`config.mk`:
```
export PLATFORM = asap7
export DESIGN_NAME = ucie_ctl_rx_fifo_ctrl
export DESIGN_NICKNAME = d
export VERILOG_FILES = /design/src/rtl/ucie_ctl_pkg.sv /design/src/rtl/ucie_ctl_rx_fifo_mem.sv /design/src/rtl/ucie_ctl_rx_fifo_ctrl.sv
export SDC_FILE = /design/constraint.sdc
export NUM_CORES = 1
export LEC_CHECK = 0
export ABC_CLOCK_PERIOD_IN_PS = 490
export BUFFER_PORTS_ARGS = -buffer_cell BUFx2_ASAP7_75t_R
export CORE_MARGIN = 2
export CORE_UTILIZATION = 57
export CORNER = WC
export CTS_BUF_LIST = BUFx4_ASAP7_75t_R
export DETAILED_ROUTE_END_ITERATION = 10
export GPL_TIMING_DRIVEN = 0
export PLACE_DENSITY_LB_ADDON = 0.3
export SYNTH_ARGS = -nofsm -noshare
export SYNTH_HDL_FRONTEND = slang
export SYNTH_SLANG_ARGS = --single-unit
```
`constraint.sdc`:
```
# times in ps, capacitances in fF
create_clock -name i_clk -period 490 [get_ports i_clk]
set_input_delay 73.5 -clock i_clk [delete_from_list [all_inputs] [get_ports i_clk]]
set_output_delay 73.5 -clock i_clk [all_outputs]
set_load 10 [all_outputs]
```
`src/rtl/ucie_ctl_pkg.sv`:
```
// Shared link-state and state-request encodings for the UCIe controller RX/TX sides.
package ucie_ctl_pkg;

  typedef enum logic [1:0] {
    REQ_NOP     = 2'b00,
    REQ_ACTIVE  = 2'b01,
    REQ_RETRAIN = 2'b10,
    REQ_RESET   = 2'b11
  } state_req_e;

  typedef enum logic [1:0] {
    ST_RESET     = 2'b00,
    ST_ACTIVE    = 2'b01,
    ST_RETRAIN   = 2'b10,
    ST_LINKERROR = 2'b11
  } link_state_e;

endpackage

```
`src/rtl/ucie_ctl_rx_fifo_mem.sv`:
```
// RX FIFO storage: DEPTH x NBYTES, one synchronous write port, one asynchronous read port.
module ucie_ctl_rx_fifo_mem #(
  parameter int NBYTES = 32,
  parameter int DEPTH  = 8
) (
  input  logic                     clk,
  input  logic                     we,
  input  logic [$clog2(DEPTH)-1:0] waddr,
  input  logic [NBYTES-1:0]        wdata,
  input  logic [$clog2(DEPTH)-1:0] raddr,
  output logic [NBYTES-1:0]        rdata
);

  logic [NBYTES-1:0] mem [DEPTH];

  always_ff @(posedge clk) begin
    if (we) mem[waddr] <= wdata;
  end

  assign rdata = mem[raddr];

endmodule

```
`src/rtl/ucie_ctl_rx_fifo_ctrl.sv`:
```
// RX FIFO controller: link-state FSM gating an RDI->FDI first-word-fall-through FIFO with credits.
module ucie_ctl_rx_fifo_ctrl
  import ucie_ctl_pkg::*;
#(
  parameter int NBYTES    = 32,
  parameter int DEPTH     = 8,
  parameter int AF_THRESH = DEPTH - 2
) (
  input  logic                     i_clk,
  input  logic                     i_rst,
  input  logic [1:0]               i_state_request,
  input  logic [NBYTES-1:0]        i_rdi_pl_data,
  input  logic                     i_rdi_pl_valid,
  input  logic                     i_fdi_ready,
  output logic [NBYTES-1:0]        o_fdi_data,
  output logic                     o_fdi_data_valid,
  output logic                     o_overflow_detected,
  output logic                     o_credit_return,
  output logic [$clog2(DEPTH):0]   o_credit_avail,
  output logic                     o_almost_full,
  output logic [1:0]               o_state
);

  localparam int AW = $clog2(DEPTH);
  localparam int PW = AW + 1;

  link_state_e   state;
  logic [PW-1:0] wr_ptr, rd_ptr, count;
  logic          full, push_req, push, pop, ovf;

  assign count    = wr_ptr - rd_ptr;
  assign full     = (wr_ptr[AW] != rd_ptr[AW]) && (wr_ptr[AW-1:0] == rd_ptr[AW-1:0]);
  assign push_req = (state == ST_ACTIVE) && i_rdi_pl_valid;
  assign pop      = o_fdi_data_valid && i_fdi_ready;
  assign push     = push_req && (!full || pop);
  assign ovf      = push_req && full && !pop;

  assign o_fdi_data_valid = (count != '0) && (state == ST_ACTIVE);
  assign o_credit_avail   = PW'(DEPTH) - count;
  assign o_almost_full    = count >= PW'(AF_THRESH);
  assign o_state          = state;

  ucie_ctl_rx_fifo_mem #(
    .NBYTES(NBYTES),
    .DEPTH (DEPTH)
  ) u_mem (
    .clk  (i_clk),
    .we   (push),
    .waddr(wr_ptr[AW-1:0]),
    .wdata(i_rdi_pl_data),
    .raddr(rd_ptr[AW-1:0]),
    .rdata(o_fdi_data)
  );

  // Pointer updates come first so the flush assignments in the FSM case win on the transition edge.
  always_ff @(posedge i_clk or posedge i_rst) begin
    if (i_rst) begin
      state               <= ST_RESET;
      wr_ptr              <= '0;
      rd_ptr              <= '0;
      o_overflow_detected <= 1'b0;
      o_credit_return     <= 1'b0;
    end else begin
      o_credit_return <= pop;
      if (push) wr_ptr <= wr_ptr + PW'(1);
      if (pop)  rd_ptr <= rd_ptr + PW'(1);
      unique case (state)
        ST_RESET: begin
          if (i_state_request == REQ_ACTIVE) state <= ST_ACTIVE;
        end
        ST_ACTIVE: begin
          if (ovf) begin
            state               <= ST_LINKERROR;
            wr_ptr              <= '0;
            rd_ptr              <= '0;
            o_overflow_detected <= 1'b1;
          end else if (i_state_request == REQ_RETRAIN) begin
            state <= ST_RETRAIN;
          end else if (i_state_request == REQ_RESET) begin
            state               <= ST_RESET;
            wr_ptr              <= '0;
            rd_ptr              <= '0;
            o_overflow_detected <= 1'b0;
          end
        end
        ST_RETRAIN: begin
          if (i_state_request == REQ_ACTIVE) begin
            state <= ST_ACTIVE;
          end else if (i_state_request == REQ_RESET) begin
            state               <= ST_RESET;
            wr_ptr              <= '0;
            rd_ptr              <= '0;
            o_overflow_detected <= 1'b0;
          end
        end
        ST_LINKERROR: begin
          if (i_state_request == REQ_RESET) begin
            state               <= ST_RESET;
            wr_ptr              <= '0;
            rd_ptr              <= '0;
            o_overflow_detected <= 1'b0;
          end
        end
        default: state <= ST_RESET;
      endcase
    end
  end

endmodule

```
Yosys cells after proc, flatten, opt, wreduce, memory -nomap -nowiden. Memories as Yosys holds them, arrays and structs flattened. Cells that the tools add are included. Widths: inputs -> output; s select.

Register bits after elaboration: 12. Bits of input ports: 38. Memories: 1. Logic and storage cells: 61. Output and inout bits: 42. Memory bits (writable): 256.

Memories: u_mem.mem (words 8, bits a word 32, rd ports 1, clocked after memory_dff 0, wr ports 1, line ucie_ctl_rx_fifo_mem.sv:14) `logic [NBYTES-1:0] mem [DEPTH];`.

Eq/ne operators: 11. $lt $le $gt $ge: 1. $add $sub $neg: 4. Reduce and logical (&&, ||, !) cells: 14. Muxes and demuxes: 25.

Operator list (count): $mux 4 (10); $pmux 4 s3 (2); $mux 2 (5); $add 4x1->4 const B (2); $eq 2x2->1 const B (4); $pmux 2 s4 (1); $logic_and 1x1->1 (7); $mux 1 (6); $eq 2x1->1 const B (2); $ge 4x3->1 const B (1); $ne 2x2->1 const B (2); $reduce_bool 4->1 (1); $sub 4x4->4 (1); $sub 4x4->4 const A (1); $eq 3x3->1 (1); $ne 3x3->1 const B (1); $pmux 1 s3 (1); $reduce_and 3->1 (1); $reduce_bool 3->1 (1); $logic_not 1->1 (2); $logic_not 2->1 (1); $logic_or 1x1->1 (1); $ne 1x1->1 (1).

Longest topological paths before layout. Gate-level depths: netlist of run 1.

Word-level depth: 11. Depth in mapped cells: 10. Mapped depth without buffers: 6.

By module. A second synthesis of run 1 with hierarchy kept.

Cell total of the unflattened synthesis: 1392. Area, all modules: 178.620 µm².

Modules (own cells, without submodules): ucie_ctl_rx_fifo_mem (area an instance 165.410 µm², times used 1, sequential area each 74.650 µm², cells an instance 1299); ucie_ctl_rx_fifo_ctrl (area an instance 13.209 µm², times used 1, sequential area each 4.549 µm², cells an instance 93).

Worst setup path before layout of run 1. OpenSTA, ideal clock, no wires.

Path kind: flip-flop to flip-flop. Start point: register rd_ptr[0]. End point: register rd_ptr[3]. Buffers on the path: 2. Required time: 456.0 ps. Slack: -36.4 ps. Library setup time: 34.0 ps. Data arrival time: 492.4 ps. Clock period less this slack: 526.4 ps. Cell stages (with the launch flop): 9. Cell sequence: DFFASRHQNx1 BUFx4f XOR2x2 OR4x1 AND3x1 BUFx2 AND5x1 XNOR2x2 AND2x2.

Word-level cells in the longest chain between the ends: 9. Elaborated cells on any way between the ends: 16. Those cells by class: add/sub: 2; eq/ne: 1; mux: 6; reduce/logical: 7.

RTL lines: start: declaration (line ucie_ctl_rx_fifo_ctrl.sv:28) `logic [PW-1:0] wr_ptr, rd_ptr, count;`; start signal: assignment (line ucie_ctl_rx_fifo_ctrl.sv:66) `if (pop) rd_ptr <= rd_ptr + PW'(1);`; $sub 4x4->4 * (line ucie_ctl_rx_fifo_ctrl.sv:31) `assign count = wr_ptr - rd_ptr;`; $reduce_bool 4->1 * (line ucie_ctl_rx_fifo_ctrl.sv:38) `assign o_fdi_data_valid = (count != '0) && (state == ST_ACTIVE);`; $logic_and 1x1->1 * (line ucie_ctl_rx_fifo_ctrl.sv:38); net o_fdi_data_valid (line ucie_ctl_rx_fifo_ctrl.sv:16) `output logic o_fdi_data_valid,`; $logic_and 1x1->1 * (line ucie_ctl_rx_fifo_ctrl.sv:34) `assign pop = o_fdi_data_valid && i_fdi_ready;`; $mux 4 (line ucie_ctl_rx_fifo_ctrl.sv:66); $mux 4 (line ucie_ctl_rx_fifo_ctrl.sv:79, ucie_ctl_rx_fifo_ctrl.sv:89, ucie_ctl_rx_fifo_ctrl.sv:97); $mux 4 (line ucie_ctl_rx_fifo_ctrl.sv:77) `end else if (i_state_request == REQ_RETRAIN) begin`; $mux 4 (line ucie_ctl_rx_fifo_ctrl.sv:72) `if (ovf) begin`; $pmux 4 s3 * (line ucie_ctl_rx_fifo_ctrl.sv:67) `unique case (state)`.

Mark *: on every way through the listed nets, which the timed path passes. The rest lies on a longest branch. A chain may end at the register's enable or synchronous reset.

Worst setup path in the final report of run 1.
Start point: register rd_ptr[1]. End point: output o_credit_avail[3].

Word-level cells in the longest chain between the ends: 2.

RTL lines: $sub 4x4->4 (line ucie_ctl_rx_fifo_ctrl.sv:31); $sub 4x4->4 (line ucie_ctl_rx_fifo_ctrl.sv:39) `assign o_credit_avail = PW'(DEPTH) - count;`; end: declaration (line ucie_ctl_rx_fifo_ctrl.sv:19) `output logic [$clog2(DEPTH):0] o_credit_avail,`.

Every way passes these cells.

==> results of run 1 <==
## state kept, by name, summed over array words and instances (netlist names)
name / count
u_mem.mem: 256
o_overflow_detected: 1
o_credit_return: 1
wr_ptr: 4
rd_ptr: 4
o_state: 2
## final cells by class
type                       count  area, um2
tap                          132       3.85
clock inverter                 5      0.321
multi-input combinational    939        103
clock buffer                  68       6.94
timing repair buffer         225       28.2
buffer                       103       17.9
inverter                     113       5.12
sequential                   268       79.2
tie                           12      0.525
fill                        1329       77.4
## worst min-delay path, delay by kind of cell
kind | cells | cell delay, ps
AND/OR/NAND/NOR | 2 | 49
AO/OA/AOI/OAI | 1 | 32
buffers and inverters | 1 | 21
## Yosys cell counts, types with 4 or more instances
cell,count
AND2x2,8
AND3x1,5
AO211x2,7
AO21x1,38
BUFx2,60
BUFx3,28
BUFx6f,22
DFFASRHQNx1,12
DFFHQNx1,256
INVx1,111
NAND2x1,355
NOR2x1,4
OA211x2,97
OA21x2,291
OAI21x1,34
OR2x2,32
OR3x1,40
XNOR2x2,12
XOR2x2,5
## power by group through the flow
| stage | registers (W) | logic (W) | clock network [W] |
|---|---|---|---|
| 6_report | 0.00122 | 0.00218 | 0.000375 |
| 5_1_grt | 0.00124 | 0.00225 | 0.000395 |
| 4_1_cts | 0.00120 | 0.00198 | 0.000373 |
| 3_5_place_dp | 0.00122 | 0.00184 | 0 |
| 3_3_place_gp | 0.00122 | 0.00182 | 0 |
| 2_1_floorplan | 0.00121 | 0.00159 | 0 |
## stage by stage
| stage | power [W] | instances | setup WS, ps | area [um2] | util, % |
|---|---|---|---|---|---|
| after CTS | 0.00356 | 1778 | -140 | 223 | 69.1 |
| after floorplan | 0.00280 | 1445 | -29.5 | 197 | - |
| after global placement | 0.00304 | 1656 | -89.5 | 207 | 64.2 |
| final | 0.00378 | 1865 | -138 | 245 | 76.0 |
| after detailed placement | 0.00306 | 1656 | -93.1 | 207 | 64.2 |
| after global routing | 0.00388 | 1865 | -158 | 245 | 76.0 |
## routing by layer
metal | vias to the layer above | global-route usage [%] | wire, um
M3 | 991 | 21.2 | 2390
M5 | 0 | 2.14 | 128
M1 | 5270 | - | -
M4 | 130 | 2.68 | 582
M7 | - | 0 | 0
M2 | 7738 | 23.2 | 1670
M6 | 0 | 0 | 0
## logic make-up after synthesis
group           Yosys count  synth area share (%)
other cells               1                0.0233
fa+ha+maj                 2                 0.179
buf+inv                 226                  8.33
flops                   268                  42.2
xor+xnor                 17                  1.45
compound gates          471                  26.9
simple gates            449                  21.0
## worst max path at each step
stage	slack (ps)	startpoint	endpoint	cells past startpoint
6_report	-138	rd_ptr[1]	o_credit_avail[3]	8
5_1_grt	-158	rd_ptr[1]	o_credit_avail[3]	8
4_1_cts	-140	rd_ptr[0]	o_credit_avail[2]	8
3_5_place_dp	-93	rd_ptr[1]	o_fdi_data[17]	9
3_3_place_gp	-89	rd_ptr[1]	o_fdi_data[12]	9
2_1_floorplan	-30	wr_ptr[0]	wr_ptr[3]	9
## repair_timing
item,CTS,global route
endpoints found under the setup margin,299,302
gates resized for setup,161,326
setup buffers,7,57
hold endpoints to repair,273,21
pin swaps,2,8
hold buffers,40,8
cloned,2,32
==> summary.txt, run 1 <==
Run status
  • Status: complete, but fails checks
  • Failing checks: setup timing

Timing
  • # setup viols final: a little over 300
  • Setup tns final: -31,429 ps
  • RSZ-0062 raised after global routing: true
  • Min Hold Slack: ~9.4 ps
  • Slew Viols, Final: 0
  • Worst slew pin tran: 164 ps
  • Worst Clk Skew: 11.3 ps
  • Fin crit share: 128%
  • Final WS setup: -138 ps
  • Worst rel slew slack: 48.8%
  • Post-layout minimum cycle time: 628 ps
  • Max frequency: 1590 MHz
  • Final Hold Fails: 0

Setup path
  • Max stage delay cell, worst path: DFFASRHQNx1
  • Worst reg2reg path endpoint: u_mem.mem[6][0]
  • Delay-heaviest family, CP: XOR/XNOR gates
  • Worst EP required: about 420 ps
  • Worst Path Arrival: between 500 and 600 ps
  • Worst-path maximum fanout: 5
  • Worst-case reg-to-reg path depth: 14
  • Critical path's largest stage delay: approximately 100 ps
  • Nature of the critical path startpoint: register
  • Crit. End Element: output pin
  • Critical path cell sequence: BUFx6f > INVx3 > AO22x2 > NAND2x1 > MAJx2 > XNOR2x2 > XNOR2x2 > BUFx6f
  • R2R Setup Slk: -124 ps
  • WS Path Type: reg2out
  • WP buf/inv: 3
  • R2R Path Start: rd_ptr[0]

Pwr
  • PwrDens: 15,400 nW/um2
  • Sw Share: 37.6%
  • Clock share of power: 9.9%
  • Combinational share of power: 57.6%
  • Internal power: 0.00235 W
  • Worst ir drop on vdd: 4760 uV
  • NetSw: 0.00142 W
  • Leak Pwr: about 3300 nW
  • Seq pwr share: approximately a third

Floorplan
  • Total die area: 491 um2
  • Site Rows: 66
  • Die width: about 22 um
  • Chip Height: about 22 um
  • Core Footprint: 322 um2
  • Num ports: 80
  • Starting Density: 58.3%

Synthesis
  • Post-synth cell types: 32
  • Synth top area cells: DFFHQNx1 40%, NAND2x1 17%, OA21x2 16%
  • Main flop type after synthesis: DFFHQNx1
  • Largest area contributor in the netlist: DFFHQNx1
  • Synth Register Bits: around 270
  • Synth warnings: 1
  • Post-synthesis instance area: between 150 and 200 um2
  • Synth Instances: 1,434
  • FFs w/ async S/R, synth: 4.48%
  • Share of the synthesized area in the top cell type: 39.7%
  • Sequential fraction of the synthesis area: 42.2%
  • Synth Area per Inst: ~0.13 um2

Worst hold path
  • Hold Path Cell Cnt: 4
  • Hold/Removal Path Class: in2reg
  • Worst min-delay path startpoint: i_rdi_pl_valid
  • Hold Path Sink: wr_ptr[2]

Clock network
  • CTS HTree Levels: 2
  • Reg clk slew, reported paths: 27 ps
  • CTS Sinks: 268
  • Worst skew pair latency: 143 ps
  • CTS Buf Count: 47
  • Clock root buffer: BUFx4
  • CTS tree: done
  • CTS max path bufs: 3

Routing
  • Vias/cell: 7.58
  • First-pass iteration count of the detailed router: 4
  • Drt wl/cell: 2.55 um
  • Post-route ant nets: 0
  • Via count: 14,129
  • Residual DRC count: 0
  • Initial DRC Count: between 200 and 300
  • Final wirelength: 4760 um

GRT
  • Vias in the first global route: 12,281
  • Largest net degree at the start of global routing: 13
  • Total GRT Usage: 10.1%
  • First-pass GRT wire length: 6410 um
  • GRT Residual Overflow: 0

Placed design
  • Port Buf Inserts: 79
  • HPWL after DPL: 2890 um
  • GP Congestion: between 0.5 and 0.6

Cells and area
  • Final Net Count: 1,748
  • Area Growth Syn to Fin: 30.4%
  • Fraction of layout cells with a size suffix above 1: 59.4%
  • Commonest cells after routing, fill and taps aside: 291 x OA21x2, 256 x DFFHQNx1, 189 x NAND2x1
  • Commonest non-fill, non-tap cell in the layout: OA21x2
  • Antenna diode count: 0

Flow run
  • Max Cap Viol: 0
Power figures use the tool's default switching activity.
==> run 2, diff against run 1 <==
--- a/config.mk
+++ b/config.mk
@@ -5,6 +5,7 @@
 export SDC_FILE = /design/constraint.sdc
 export NUM_CORES = 1
 export LEC_CHECK = 0
+export ABC_AREA = 1
 export ABC_CLOCK_PERIOD_IN_PS = 490
 export BUFFER_PORTS_ARGS = -buffer_cell BUFx2_ASAP7_75t_R
 export CORE_MARGIN = 2
==> run 2 against run 1 <==
Highest routed layer is now M6; critical endpoint is now o_almost_full; wire length rose by 20%; sequential cell count unchanged; global-route usage rose by 2.6 points; clock skew rose by 0.28 ps; combinational power rose by 3%; fmax shrank 1.9%; die area is 2.0% higher; sequential share of layout area fell by 1.1 points; clock power up 7.7%; the flow still finishes with violations (setup timing).
==> summary.txt, run 2 <==
Run status
  • Status: complete, but fails checks
  • Failing checks: setup timing

Pwr
  • Worst ir drop on vdd: 5110 uV (+7.3%)
  • Total power: 0.00375 W (-0.80%)
  • PwrDens: 14,800 nW/um2 (-4.3%)
  • Leak Pwr: 3820 nW (+14%)

Placed design
  • GP Congestion: 0.581 (-1.2%)
  • Port Buf Inserts: 47 (-41%)
  • HPWL after DPL: 3120 um (+7.9%)
  • DP Area: 205 um2 (-0.81%)

Timing
  • Worst Clk Skew: 11.6 ps (+0.285 ps)
  • Post-layout minimum cycle time: 640 ps (+12.4 ps)
  • Setup tns final: -33,425 ps (-1997 ps)
  • Slew Viols, Final: 0 (unchanged)
  • Final WS setup: -150 ps (-12.4 ps)
  • Fin crit share: 131% (+2.5 points)
  • Min Hold Slack: 13.1 ps (+3.72 ps)
  • Final Hold Fails: 0 (unchanged)
  • RSZ-0062 raised after global routing: true
  • # setup viols final: 302 (-0.98%)
  • Worst rel slew slack: 38.7% (-10 points)
  • Max frequency: 1560 MHz (-1.9%)
  • Worst slew pin tran: 196 ps (+32.2 ps)

GRT
  • Largest net degree at the start of global routing: 13 (unchanged)
  • Vias in the first global route: 14,026 (+14%)
  • Total GRT Usage: 12.8% (+2.6 points)
  • First-pass GRT wire length: 8080 um (+26%)
  • GRT Residual Overflow: 0 (unchanged)

Cells and area
  • Antenna diode count: 0 (unchanged)
  • Area of the multi-input gates: 105 um2 (+2.0%)
  • Max reg flops: 256 (unchanged)
  • Flip-flop and latch area: 79.2 um2 (unchanged)
  • Fillers: 1,313 (-1.2%)
  • Commonest non-fill, non-tap cell in the layout: AO21x1
  • Area Growth Syn to Fin: 31.9%
  • Largest Register: u_mem.mem
  • Biggest regs: u_mem.mem (256), rd_ptr (4), wr_ptr (4)
  • Final core occ: 76.6% (+0.66 points)
  • Fin area: 254 um2 (+3.6%)
  • Final Net Count: 1,782 (+1.9%)
  • Fraction of layout cells with a size suffix above 1: 38.9% (-21 points)
  • Commonest cells after routing, fill and taps aside: 324 x AO21x1, 290 x OAI21x1, 256 x DFFHQNx1

Synthesis
  • Synth warnings: 1 (unchanged)
  • Main flop type after synthesis: DFFHQNx1
  • Post-synth cell types: 29 (-9.4%)
  • Top-count cell post-synth: AO21x1
  • Commonest cells in the synthesized netlist: 325 x AO21x1, 290 x OAI21x1, 256 x DFFHQNx1
  • Sequential fraction of the synthesis area: 41.2% (-0.98 points)
  • Largest area contributor in the netlist: DFFHQNx1
  • Synth Register Bits: 268 (unchanged)
  • FFs w/ async S/R, synth: 4.48% (unchanged)
  • Synth Area per Inst: 0.130 um2 (-0.46%)
  • Synth top area cells: DFFHQNx1 39%, OAI21x1 18%, AO21x1 15%
  • Synth Instances: 1,475 (+2.9%)
  • Post-synthesis instance area: 192 um2 (+2.4%)
  • Share of the synthesized area in the top cell type: 38.8% (-0.93 points)

Floorplan
  • Die width: 22.4 um (+0.98%)
  • Chip Height: 22.4 um (+0.98%)
  • Site Rows: 67 (+1.5%)
  • Core Footprint: 331 um2 (+2.7%)
  • Total die area: 500 um2 (+2.0%)
  • Num ports: 80 (unchanged)
  • Starting Density: 58.1% (-0.19 points)

Setup path
  • Worst EP required: 417 ps (about the same)
  • Worst-path maximum fanout: 4 (-1)
  • Crit. End Element: output pin
  • Total stage count of the critical path: 10 (+2)
  • Max stage delay cell, worst path: DFFASRHQNx1
  • WS Path Type: reg2out
  • Nature of the critical path startpoint: register
  • WP buf/inv: 5 (+2)
  • R2R Path Start: rd_ptr[1]
  • Worst Path Arrival: 567 ps (+12 ps)
  • Delay-heaviest family, CP: buffers and inverters
  • Worst reg2reg path endpoint: u_mem.mem[0][23]
  • Worst-case reg-to-reg path depth: 15 (+1)
  • Critical path's largest stage delay: 108 ps (+7 ps)
  • Critical path cell sequence: BUFx3 > INVx5 > BUFx2 > OR3x1 > OA21x2 > NAND2x1 > XOR2x2 > INVx1 > AO21x2 > BUFx6f
  • R2R Setup Slk: -132 ps (-8 ps)

Clock network
  • Clock root buffer: BUFx4
  • CTS HTree Levels: 2 (unchanged)
  • CTS tree: done
  • CTS Buf Count: 48 (+2.1%)
  • CTS max path bufs: 3 (unchanged)
  • CTS Sinks: 268 (unchanged)
  • Worst skew pair latency: 144 ps (about the same)
  • Reg clk slew, reported paths: 30 ps (+3 ps)

Routing
  • First-pass iteration count of the detailed router: 4 (unchanged)
  • Residual DRC count: 0 (unchanged)
  • Initial DRC Count: 207 (-20%)
  • Via count: 15,309 (+8.4%)
  • Vias/cell: 8.03 (+6.0%)
  • Final wirelength: 5710 um (+20%)
  • Post-route ant nets: 0 (unchanged)
  • Drt wl/cell: 3.00 um (+17%)

Worst hold path
  • Hold Path Cell Cnt: 4 (unchanged)
  • Hold/Removal Path Class: in2reg
  • Worst min-delay path startpoint: i_rdi_pl_data[29]
  • Hold Path Sink: u_mem.mem[6][29]

Flow run
  • Max Cap Viol: 0 (unchanged)
==> run 2: changes by cell type in the layout (fill, tap and decap cells not counted), sizes merged, moves of 38 or more <==
cell,before,now
NAND2,355,243
OAI21,34,290
AO21,38,325
OA21,291,34
OR3,40,2
OA211,97,0
==> run 2: cell families after synthesis <==
logic type	count (synthesis)	share of synthesized area, %
adders and majority gates	1	0.106
AOI/OAI and AO/OA	655	34.6
and+or+nand+nor	276	13.2
DFF	268	41.2
xor gates and xnor gates	9	0.750
buffers and inverters	265	10.2
other	1	0.0227
==> run 2: how the worst max path moves through the flow <==
stage / from / end
finish: rd_ptr[1] / o_almost_full
global route: rd_ptr[2] / o_almost_full
CTS: rd_ptr[2] / o_almost_full
detailed placement: wr_ptr[0] / u_mem.mem[4][26]
global placement: wr_ptr[0] / u_mem.mem[3][26]
floorplan: wr_ptr[0] / u_mem.mem[0][10]
==> run 2: repair_timing <==
item / CTS / global route
setup buffers: 80 / 20
resized for setup: 564 / 98
endpoints found under the setup margin: 302 / 305
cloned: 46 / 3
hold buffers: 38 / 0
endpoints found under the hold margin: 233 / 0
pin swaps: 62 / 37
==> run 2: metrics by stage <==
stage | setup slack, ps | std cells
2_1_floorplan | -93.7 | 1486
6_report | -150 | 1907
5_1_grt | -164 | 1907
3_5_place_dp | -163 | 1667
3_3_place_gp | -160 | 1667
4_1_cts | -139 | 1903
==> run 2: final cells by class <==
type / count / area share [%]
Buffer: 129 / 8.07
Clock buffer: 75 / 3.02
Clock inverter: 5 / 0.132
Inverter: 125 / 2.28
Multi-Input combinational cell: 942 / 41.3
Sequential cell: 268 / 31.2
Tap cell: 134 / 1.54
Tie cell: 12 / 0.207
Timing Repair Buffer: 217 / 12.2
==> run 2: tightest hold or removal path: stages <==
cell     delay, ps
BUFx2           23
BUFx4           50
NAND2x2         23
OAI21x1         10
==> run 2: power breakdown <==
| group | internal, W | switching [W] |
|---|---|---|
| clock network | 0.000215 | 0.000189 |
| registers | 0.000938 | 0.000166 |
| logic | 0.00102 | 0.00121 |
==> run 2: routing by layer <==
metal	global-route usage [%]	wire length, um
M2	27.5	1760
M4	2.97	802
M6	0	2
M3	27.5	2890
M5	3.62	265
M7	0	0
==> run 3, diff against run 2 <==
--- a/config.mk
+++ b/config.mk
@@ -11,7 +11,7 @@
 export CORE_MARGIN = 2
 export CORE_UTILIZATION = 57
 export CORNER = WC
-export CTS_BUF_LIST = BUFx4_ASAP7_75t_R
+export CTS_BUF_LIST = BUFx8_ASAP7_75t_R
 export DETAILED_ROUTE_END_ITERATION = 10
 export GPL_TIMING_DRIVEN = 0
 export PLACE_DENSITY_LB_ADDON = 0.3
==> run 3 against run 2 <==
The run still ends with setup timing unresolved; total power grew 3.5%; die area unchanged; worst setup slack better by 15 ps; sequential share of layout area is 0.24 points lower; via count shrank 0.40%; wire length is 3.7% higher; sequential cell count unchanged; clock power increased by 9.7%; critical endpoint unchanged; final cell count down 2.3%.
==> summary.txt, run 3 (synthesized netlist as in run 2, its figures left out) <==
Pwr
  • Worst ir drop on vdd: 5890 uV (+15%)
  • Internal power: 0.00228 W (+4.7%)
  • Combinational share of power: 60.0% (+0.3 points)
  • PwrDens: 15,200 nW/um2 (+2.7%)
  • NetSw: 0.00159 W (+1.8%)
  • Seq pwr share: 28.5% (-1.0 points)
  • Clock share of power: 11.4% (+0.6 points)
  • Leak Pwr: 3970 nW (+4.0%)
  • Sw Share: 41.1% (-0.69 points)

Timing
  • Setup tns final: -32,297 ps (+1128 ps)
  • Max frequency: 1600 MHz (+2.5%)
  • Final WS setup: -135 ps (+15.4 ps)
  • Worst rel slew slack: 37.8% (-0.86 points)
  • Fin crit share: 127% (-3.2 points)
  • Final Hold Fails: 0 (unchanged)
  • Post-layout minimum cycle time: 625 ps (-15.4 ps)
  • Slew Viols, Final: 0 (unchanged)
  • RSZ-0062 raised after global routing: true
  • Worst Clk Skew: 7.70 ps (-3.92 ps)
  • # setup viols final: 302 (unchanged)
  • Worst slew pin tran: 199 ps (+2.76 ps)

Placed design
  • HPWL after DPL: 3120 um (unchanged)
  • Port Buf Inserts: 47 (unchanged)
  • GP Congestion: 0.581 (unchanged)
  • Placement Setup Slack: -163 ps (unchanged)
  • Dpl cells: 1,667 (unchanged)

Cells and area
  • Biggest regs: u_mem.mem (256), rd_ptr (4), wr_ptr (4)
  • Final Net Count: 1,744 (-2.1%)
  • Commonest cells after routing, fill and taps aside: 324 x AO21x1, 290 x OAI21x1, 256 x DFFHQNx1
  • Flip-flop and latch area: 79.2 um2 (unchanged)
  • Area Growth Syn to Fin: 33.0%
  • Area of the multi-input gates: 104 um2 (-0.94%)
  • Antenna diode count: 0 (unchanged)
  • Commonest non-fill, non-tap cell in the layout: AO21x1
  • Fillers: 1,252 (-4.6%)
  • Largest Register: u_mem.mem
  • Non-Filler Instances: 1,863 (-2.3%)
  • Fraction of layout cells with a size suffix above 1: 35.6% (-3.2 points)
  • Max reg flops: 256 (unchanged)

Floorplan
  • Total die area: 500 um2 (unchanged)
  • Chip Height: 22.4 um (unchanged)
  • Num ports: 80 (unchanged)
  • Die width: 22.4 um (unchanged)
  • Starting Density: 58.1% (unchanged)
  • Core Footprint: 331 um2 (unchanged)
  • Site Rows: 67 (unchanged)

Clock network
  • Clock root buffer: BUFx8
  • CTS Buf Count: 34 (-29%)
  • CTS tree: done
  • Worst skew pair latency: 115 ps (-28 ps)
  • Hold buffer count at CTS: 0 (-100%)
  • CTS max path bufs: 3 (unchanged)
  • Reg clk slew, reported paths: 24 ps (-6 ps)
  • CTS Sinks: 268 (unchanged)
  • CTS HTree Levels: 2 (unchanged)

Setup path
  • R2R Path Start: rd_ptr[0]
  • Worst EP required: 417 ps (about the same)
  • Worst-path maximum fanout: 4 (unchanged)
  • R2R Setup Slk: -127 ps (+5 ps)
  • Worst reg2reg path endpoint: u_mem.mem[6][27]
  • Worst-case reg-to-reg path depth: 16 (+1)
  • Nature of the critical path startpoint: register
  • Crit. End Element: output pin
  • WS Path Type: reg2out
  • Worst Path Arrival: 551 ps (-15 ps)

Routing
  • Via count: 15,247 (-0.40%)
  • Residual DRC count: 0 (unchanged)
  • Post-route ant nets: 0 (unchanged)
  • Final wirelength: 5930 um (+3.7%)
  • Vias/cell: 8.18 (+1.9%)
  • First-pass iteration count of the detailed router: 4 (unchanged)
  • Drt wl/cell: 3.18 um (+6.2%)
  • Initial DRC Count: 306 (+48%)

GRT
  • Vias in the first global route: 13,722 (-2.2%)
  • Largest net degree at the start of global routing: 13 (unchanged)
  • GRT Residual Overflow: 0 (unchanged)
  • Total GRT Usage: 12.9% (+0.10 points)
  • First-pass GRT wire length: 8100 um (+0.25%)

Run status
  • Status: complete, but fails checks
  • Failing checks: setup timing

Worst hold path
  • Hold/Removal Path Class: in2async

Flow run
  • Max Cap Viol: 0 (unchanged)
run 3: per-layer routing:
layer  share of wire, %  track usage, %  routed length (um)
M2                   29            27.9                1750
M7                 0.19               0                  11
M5                  4.8            3.85                 287
M4                   15            3.47                 882
M6                    0               0                   0
M3                   51            27.1                3000
run 3: power groups by stage:
stage | Sequential [W] | Clock [W] | Combinational [W]
final | 0.00111 | 0.000443 | 0.00233
after global routing | 0.00112 | 0.000457 | 0.00238
after CTS | 0.00109 | 0.000437 | 0.00218
after detailed placement | 0.00111 | 0 | 0.00172
after global placement | 0.00111 | 0 | 0.00171
after floorplan | 0.00110 | 0 | 0.00145
run 3: final cells by class:
type                            count  area share (%)
Tap cell                          134            1.53
Sequential cell                   268            31.0
Tie cell                           12           0.205
Multi-Input combinational cell    942            40.6
Buffer                            132            8.57
Inverter                          125            2.27
Timing Repair Buffer              190            12.4
Clock buffer                       47            3.21
Clock inverter                     13           0.234
run 3: worst max path at each step:
stage | from | endpoint | slack [ps] | depth (start not counted)
after floorplan | wr_ptr[0] | u_mem.mem[0][10] | -94 | 10
after global placement | wr_ptr[0] | u_mem.mem[3][26] | -160 | 10
after detailed placement | wr_ptr[0] | u_mem.mem[4][26] | -163 | 10
after CTS | rd_ptr[2] | o_almost_full | -112 | 9
after global routing | wr_ptr[2] | o_almost_full | -143 | 8
final | wr_ptr[2] | o_almost_full | -135 | 8
run 3: what timing repair did:
item / CTS / global route
setup buffers: 77 / 23
pin swaps: 76 / 32
gates cloned: 50 / 9
resized for setup: 534 / 151
endpoints found under the setup margin: 302 / 305
run 3: critical path, stage by stage, from the launching register on:
cell and delay, ps:
DFFASRHQNx1 118, XOR2x2 80, OR3x1 31, OA21x2 35, NAND2x1 18, XOR2x2 55, INVx1 18, AO21x2 41
BUFx6f 35
run 3: through the flow:
step	area, um2	hold WS [ps]	utilization [%]	power [W]
floorplan	198	72.5	-	0.00255
global placement	205	74.2	62.0	0.00281
detailed placement	205	75.1	62.0	0.00284
CTS	247	3.22	74.7	0.00371
global route	256	8.79	77.2	0.00396
finish	256	11.3	77.2	0.00388
